### src/rtl/seg7_scan_driver.sv
// Multiplexed 8-digit seven-segment scan driver with frame shadow registers and anti-ghosting dead time.
// Optional leading-zero suppression is compiled in with `define SEG7_LEADING_ZERO_BLANK_EN.
module seg7_scan_driver #(
    parameter int unsigned DEAD_CYC = 16
) (
    input  logic        CLK,
    input  logic        RST,
    input  logic        CE,
    input  logic [31:0] HEX_IN,
    input  logic [7:0]  BLANK,
    input  logic [7:0]  DP_IN,
    output logic [7:0]  DIG_N,
    output logic [6:0]  SEG_N,
    output logic        DP_N,
    output logic        FRAME_STB
);

    localparam logic [7:0] DEAD_INIT = 8'(DEAD_CYC);

    function automatic logic [6:0] decode(input logic [3:0] nib);
        logic [6:0] seg;
        case (nib)
            4'h0: seg = 7'h40;
            4'h1: seg = 7'h79;
            4'h2: seg = 7'h24;
            4'h3: seg = 7'h30;
            4'h4: seg = 7'h19;
            4'h5: seg = 7'h12;
            4'h6: seg = 7'h02;
            4'h7: seg = 7'h78;
            4'h8: seg = 7'h00;
            4'h9: seg = 7'h10;
            4'hA: seg = 7'h08;
            4'hB: seg = 7'h03;
            4'hC: seg = 7'h46;
            4'hD: seg = 7'h21;
            4'hE: seg = 7'h06;
            default: seg = 7'h0E;
        endcase
        return seg;
    endfunction

    logic [2:0]  idx;
    logic [2:0]  idx_next;
    logic [7:0]  dead_cnt;
    logic [31:0] hex_sh;
    logic [7:0]  blank_sh;
    logic [7:0]  dp_sh;
    logic        load;
    logic [31:0] hex_eff;
    logic [7:0]  blank_eff;
    logic [7:0]  dp_eff;
    logic [7:0]  blank_cur;
    logic [3:0]  nib_new;
    logic        blank_new;
    logic        dp_new;

    // The digit being entered on a loading CE must already see the new frame.
    assign load      = CE && (idx == 3'd7);
    assign idx_next  = idx + 3'd1;
    assign hex_eff   = load ? HEX_IN : hex_sh;
    assign blank_eff = load ? BLANK  : blank_sh;
    assign dp_eff    = load ? DP_IN  : dp_sh;

`ifdef SEG7_LEADING_ZERO_BLANK_EN
    logic [7:0] zmask_in;
    logic [7:0] zmask_sh;
    logic       zero_run;

    always_comb begin
        zmask_in = 8'h00;
        zero_run = 1'b1;
        for (int i = 7; i >= 1; i--) begin
            if (HEX_IN[4*i +: 4] != 4'h0) zero_run = 1'b0;
            zmask_in[i] = zero_run;
        end
    end

    always_ff @(posedge CLK) begin
        if (RST)       zmask_sh <= 8'h00;
        else if (load) zmask_sh <= zmask_in;
    end

    assign blank_cur = blank_eff | (load ? zmask_in : zmask_sh);
`else
    assign blank_cur = blank_eff;
`endif

    assign nib_new   = hex_eff[{idx_next, 2'b00} +: 4];
    assign blank_new = blank_cur[idx_next];
    assign dp_new    = dp_eff[idx_next];

    always_ff @(posedge CLK) begin
        if (RST) begin
            idx       <= 3'd7;
            dead_cnt  <= 8'd0;
            hex_sh    <= 32'h0;
            blank_sh  <= 8'hFF;
            dp_sh     <= 8'h00;
            DIG_N     <= 8'hFF;
            SEG_N     <= 7'h7F;
            DP_N      <= 1'b1;
            FRAME_STB <= 1'b0;
        end else begin
            FRAME_STB <= load;
            if (load) begin
                hex_sh   <= HEX_IN;
                blank_sh <= BLANK;
                dp_sh    <= DP_IN;
            end
            if (CE) begin
                idx   <= idx_next;
                SEG_N <= blank_new ? 7'h7F : decode(nib_new);
                DP_N  <= blank_new ? 1'b1 : ~dp_new;
                if (DEAD_INIT == 8'd0) begin
                    DIG_N    <= ~(8'd1 << idx_next);
                    dead_cnt <= 8'd0;
                end else begin
                    DIG_N    <= 8'hFF;
                    dead_cnt <= DEAD_INIT;
                end
            end else if (dead_cnt == 8'd1) begin
                // Only the 1->0 transition enables, so an idle zero count after reset stays dark.
                dead_cnt <= 8'd0;
                DIG_N    <= ~(8'd1 << idx);
            end else if (dead_cnt != 8'd0) begin
                dead_cnt <= dead_cnt - 8'd1;
            end
        end
    end

endmodule

### config.mk
export PLATFORM = ihp-sg13g2
export DESIGN_NAME = seg7_scan_driver
export DESIGN_NICKNAME = d
export VERILOG_FILES = /design/src/rtl/seg7_scan_driver.sv
export SDC_FILE = /design/constraint.sdc
export NUM_CORES = 1
export LEC_CHECK = 0
export ABC_AREA = 1
export BUFFER_PORTS_ARGS = -buffer_cell sg13g2_buf_1
export CORE_ASPECT_RATIO = 0.75
export CORE_MARGIN = 20
export CORE_UTILIZATION = 31
export DETAILED_ROUTE_END_ITERATION = 10
export PLACE_DENSITY_LB_ADDON = 0.05
export SYNTH_ARGS = -nofsm -noshare
export SYNTH_HDL_FRONTEND = slang
export SYNTH_SLANG_ARGS = --single-unit
### constraint.sdc
create_clock -name CLK -period 2.41 [get_ports CLK]
set_input_delay 0.1205 -clock CLK [delete_from_list [all_inputs] [get_ports CLK]]
set_output_delay 0.1205 -clock CLK [all_outputs]
set_load 0.01 [all_outputs]
==> impl_metrics.ini, run 1 <==
[critical_path]
rrSetupSlack_ns = 0.43
crit_path_start = idx[1]
worstRegToRegCells = 16
critPathKind = reg2reg
worstReg2RegEnd = SEG_N[3]
endpoint = SEG_N[3]
end_kind = flop
regToRegStartpoint = idx[1]
crit_path_start_kind = flop
path_max_fanout = 8
critical_path_required_ns = 2.58
arrival_ns = 2.15

[job]
drv_cap = 0

[placed_design]
hpwl_um = 12800
globalplace.congestion = 0.498
port_buffers = 67
dpl_worst_slack_ns = 0.408

[final_layout]
diodes = 0
syn2layout_area_growth_pct = 24.4
nNetsFinal = 728
layout-drive-gt1-share = 0.0383

[outcome]
violations = max-fanout violations
outcome = complete, but fails checks

[die]
die_h_um = 173
coreArea_um2 = 22800
rows = 34
chipWidth_um = 218
boundaryPins = 68
start_util = 0.322
die_area_um2 = 37800
tap-cell-count = 0

[routing]
ant_nets = 0
first_pass_iters = 4
wl_metal2_um = 8170
wl_metal3_um = 7700
vias = 3445
drc = 0
post_drt_wl_per_cell_um = 23.6
drt_iter0_markers = 105
wl_metal4_um = 152
finalWirelength_um = 16000
via_per_inst = 5.07

[clocking]
clk_latency_ns = 0.30
numClockSinks = 76
numCtsBuffers = 17
cts_resized = 0
cts_tree = built
cts_max_path_buffers = 2
postCtsHoldBufs = 0
clock-root-buffer = buf_8
postCtsSetupRepairBufs = 0
path_clk_slew_ns = 0.03
cts_max_level = 4

[sta]
grt_setup_unrepaired = no
max_freq_ghz = 0.504
layout_min_cycle_time_ns = 1.98
max_slew_margin = 0.857
final.setup_skew_ns = 0.00654
fin_crit_sh = 0.824
drv_fanout = 1
setup_viol = 0
worst_pin_slew_ns = 0.359
hold_viol_final = 0
setup_slack_ns = 0.425
fin_setup_tns_ns = 0
slew_viol_final = 0

[power_and_ir_drop]
p_leak_nw = 890
ir_worst_vdd_v = 0.00618
powerDensity_nw_per_um2 = 429

[global_routing]
grt_pass1_wl_um = 25000
antenna_found_initial = 0
grt_use_total = 0.0593
grt_pass1_vias = 3777
grt_max_degree = 17
grt-ovfl-total = 0

[synth]
synth_seq_area_share = 0.507
avgSynthCellArea_um2 = 14.6
syn_inst = 505
synth_cell_types = 28
synth-seq-cells = 76
synth_area_um2 = 7350
ys_warn_count = 1

[worst_hold_path]
hold_class = in2reg
-- cell usage in the layout (no fill, tap or decap) --
cell type and n:
nand4_1 2, dfrbpq_1 76, inv_2 1, nand3b_1 6, buf_8 1, nand2_2 5
nor2b_2 1, o21ai_1 43, and2_1 5, nand3_1 43, a21oi_1 17, or2_1 2
nand2b_1 47, buf_16 16, mux2_1 1, a22oi_1 3, nor2_2 2, and3_1 15
inv_1 50, xnor2_1 2, nand2_1 66, tiehi 76, nor3_1 6, buf_1 102
nor2_1 80, nor2b_1 9, nor4_1 2
-- state kept, by name, summed over array words and instances, names as in the netlist --
register   cells
DIG_N          8
dp_sh          8
idx            3
DP_N           1
FRAME_STB      1
hex_sh        32
blank_sh       8
SEG_N          7
dead_cnt       8
-- synth_stat cells (all sizes together) --
cell	count	area [um2]
nor2	82	602
dfrbpq	76	3720
nand2	71	533
inv	47	258
nand2b	47	426
nand3	43	390
o21ai	43	390
buf	24	263
a21oi	17	154
and3	15	191
nor2b	10	94.3
nand3b	6	76.2
nor3	6	54.4
and2	5	45.4
a22oi	3	32.5
nand4	2	21.8
nor4	2	21.8
or2	2	18.1
xnor2	2	29.0
mux2	1	18.1
tiehi	1	7.26
-- stage by stage --
stage	instance area, um2	total power [mW]	cells	hold WS [ns]	utilization
2_1_floorplan	7890	2.34	580	0.255	-
3_3_place_gp	8370	2.52	658	0.281	0.367
3_5_place_dp	8370	2.51	658	0.290	0.367
4_1_cts	9140	3.97	679	0.0396	0.401
5_1_grt	9140	4.11	679	0.0464	0.401
6_report	9140	3.92	679	0.0519	0.401
-- power breakdown --
part           total [mW]  internal [mW]  switching (mW)
clock network        1.43          0.997           0.432
registers            1.88           1.84          0.0368
logic               0.614          0.225           0.389
total                3.92           3.06           0.857
-- kinds of logic after synthesis --
group	after synthesis	synth area share
simple gates	291	0.337
mux	1	0.00247
xor+xnor	2	0.00395
buf+inv	71	0.0708
flops	76	0.507
compound gates	63	0.0785
other cells	1	0.000987
-- final cells by class --
| cell class | instances | area (um2) |
|---|---|---|
| tie | 76 | 552 |
| timing repair buffer | 102 | 740 |
| fill | 1494 | 13700 |
| multi-input combinational | 357 | 3100 |
| inverter | 47 | 258 |
| clock inverter | 4 | 21.8 |
| clock buffer | 17 | 749 |
| sequential | 76 | 3720 |
-- how the worst min path moves through the flow --
| stage | startpoint | end | slack [ns] | depth (start not counted) |
|---|---|---|---|---|
| global placement | SEG_N[5] | SEG_N[5] | 0.28 | 2 |
| global route | BLANK[4] | blank_sh[4] | 0.05 | 3 |
| finish | HEX_IN[6] | hex_sh[6] | 0.05 | 3 |
| detailed placement | SEG_N[5] | SEG_N[5] | 0.29 | 2 |
| floorplan | HEX_IN[6] | hex_sh[6] | 0.25 | 2 |
| CTS | BLANK[4] | blank_sh[4] | 0.04 | 3 |
-- critical path: stages, from the launching register on --
cell      delay (ns)
dfrbpq_1        0.22
nand2_2         0.08
nor2b_2         0.09
nand2_1         0.19
buf_1           0.21
buf_1           0.15
nand2b_1        0.06
nand3_1         0.10
nand2_1         0.10
nor2_1          0.06
nor2_1          0.19
nand2_1         0.09
nand2_1         0.06
nand2_1         0.06
nor2b_1         0.08
nor2_1          0.05
a21oi_1         0.07
-- layer usage --
| layer | GRT usage | share of wire | vias up |
|---|---|---|---|
| Metal1 | - | - | 1943 |
| Metal2 | 0.138 | 0.51 | 1470 |
| Metal3 | 0.103 | 0.48 | 32 |
| Metal4 | 0 | 0.0095 | 0 |
| Metal5 | 0 | 0 | - |
(Power assumes the default switching activity.)
==> inputs of run 2 (changes only) <==
==> constraint.sdc (replaced) <==
create_clock -name CLK -period 2.05 [get_ports CLK]
set_input_delay 0.1025 -clock CLK [delete_from_list [all_inputs] [get_ports CLK]]
set_output_delay 0.1025 -clock CLK [all_outputs]
set_load 0.01 [all_outputs]
==> impl_metrics.ini, run 2 (synthesis results as in run 1) <==
[final_layout]
largest_register_ffs = 32
syn2layout_area_growth_pct = 25.4
multi_input_area_um2 = 3100
final_util = 0.404
fillers = 1507
layout-drive-gt1-share = 0.0512
mostFrequentLayoutCell = buf_1
diodes = 0
regMostFlops = hex_sh
ff_latch_area_um2 = 3720
nNetsFinal = 733
final_cell_mix = 100 x buf_1, 80 x nor2_1, 76 x dfrbpq_1, 76 x tiehi, 65 x nand2_1

[die]
tap-cell-count = 0
boundaryPins = 68
rows = 34
chipWidth_um = 218
coreArea_um2 = 22800
start_util = 0.322
die_h_um = 173
die_area_um2 = 37800

[critical_path]
regToRegStartpoint = idx[0]
rrSetupSlack_ns = 0.26
worstReg2RegEnd = SEG_N[6]
arrival_ns = 1.96
worstRegToRegCells = 11
critical_path_required_ns = 2.22
crit_path_start_kind = flop
end_kind = flop
critPathKind = reg2reg
path_max_fanout = 8

[sta]
setup_viol = 0
hold_viol_final = 0
layout_min_cycle_time_ns = 1.79
final.setup_skew_ns = 0.00460
slew_viol_final = 0
fin_setup_tns_ns = 0
worst_pin_slew_ns = 0.388
grt_setup_unrepaired = no
fin_crit_sh = 0.873
drv_fanout = 1
max_slew_margin = 0.845
max_freq_ghz = 0.559

[power_and_ir_drop]
powerDensity_nw_per_um2 = 503
p_leak_nw = 883
ir_worst_vdd_v = 0.00873

[clocking]
numClockSinks = 76
numCtsBuffers = 17
clock-root-buffer = buf_8
cts_tree = built
cts_max_level = 4
cts_max_path_buffers = 2
path_clk_slew_ns = 0.03
postCtsHoldBufs = 0
clk_latency_ns = 0.30

[global_routing]
grt-ovfl-total = 0
grt_pass1_wl_um = 25300
antenna_found_initial = 0
grt_max_degree = 17
grt_use_total = 0.0596
grt_pass1_vias = 3789

[outcome]
outcome = complete, but fails checks
violations = max-fanout violations

[worst_hold_path]
hold_start = HEX_IN[6]
hold_path_depth = 3
worstHoldEndpoint = hex_sh[6]
hold_class = in2reg

[routing]
finalWirelength_um = 16500
via_per_inst = 5.13
first_pass_iters = 4
drt_iter0_markers = 91
post_drt_wl_per_cell_um = 24.2
ant_nets = 0
vias = 3506
drc = 0

[placed_design]
hpwl_um = 13200
globalplace.congestion = 0.502
port_buffers = 67

[job]
drv_cap = 0
## run 2: area by class of cell
type,instances,share of cell area
Clock buffer,17,0.0813
Clock inverter,4,0.00236
Inverter,47,0.0281
Multi-Input combinational cell,357,0.337
Sequential cell,76,0.404
Tie cell,76,0.0598
Timing Repair Buffer,107,0.0878
## run 2: per-layer routing
layer / GRT usage / up-vias / wire [um]
Metal5: 0 / - / 0
Metal4: 0.000231 / 0 / 78
Metal3: 0.110 / 21 / 8140
Metal2: 0.130 / 1529 / 8310
Metal1: - / 1956 / -
## run 2: what timing repair did
action                     CTS  global route
resized for setup            0             7
setup endpoints to repair    0             6
setup buffers                0             1
## run 2: worst max path at each step
stage / startpoint / endpoint / cells past startpoint
final: idx[0] / SEG_N[6] / 11
after global routing: idx[0] / SEG_N[1] / 16
after global placement: idx[1] / SEG_N[1] / 13
after detailed placement: idx[0] / SEG_N[1] / 13
after CTS: idx[0] / SEG_N[1] / 13
after floorplan: idx[0] / SEG_N[6] / 14
## run 2: report_power, final
| group | internal, mW | switching (mW) |
|---|---|---|
| clock network | 1.17 | 0.506 |
| registers | 2.16 | 0.0440 |
| logic | 0.277 | 0.474 |
## run 2: critical path, cell delays in order, from the launching register on
cell and delay, ns:
dfrbpq_1 0.23, nand2_2 0.07, nor2b_2 0.07, nand2_2 0.15, buf_8 0.13, buf_2 0.11
o21ai_1 0.18, o21ai_1 0.11, o21ai_1 0.26, nand2_1 0.13, nor3_1 0.14, nor2_1 0.07
## run 2: metrics by stage
stage | instance area, um2 | hold WS, ns | cells | total power [mW] | worst slack [ns]
2_1_floorplan | 7890 | 0.237 | 580 | 2.75 | 0.576
3_3_place_gp | 8420 | 0.281 | 662 | 2.98 | 0.107
3_5_place_dp | 8420 | 0.284 | 662 | 2.97 | 0.114
4_1_cts | 9190 | 0.0125 | 683 | 4.67 | 0.111
5_1_grt | 9220 | 0.0217 | 684 | 4.85 | 0.00315
6_report | 9220 | 0.0240 | 684 | 4.64 | 0.261
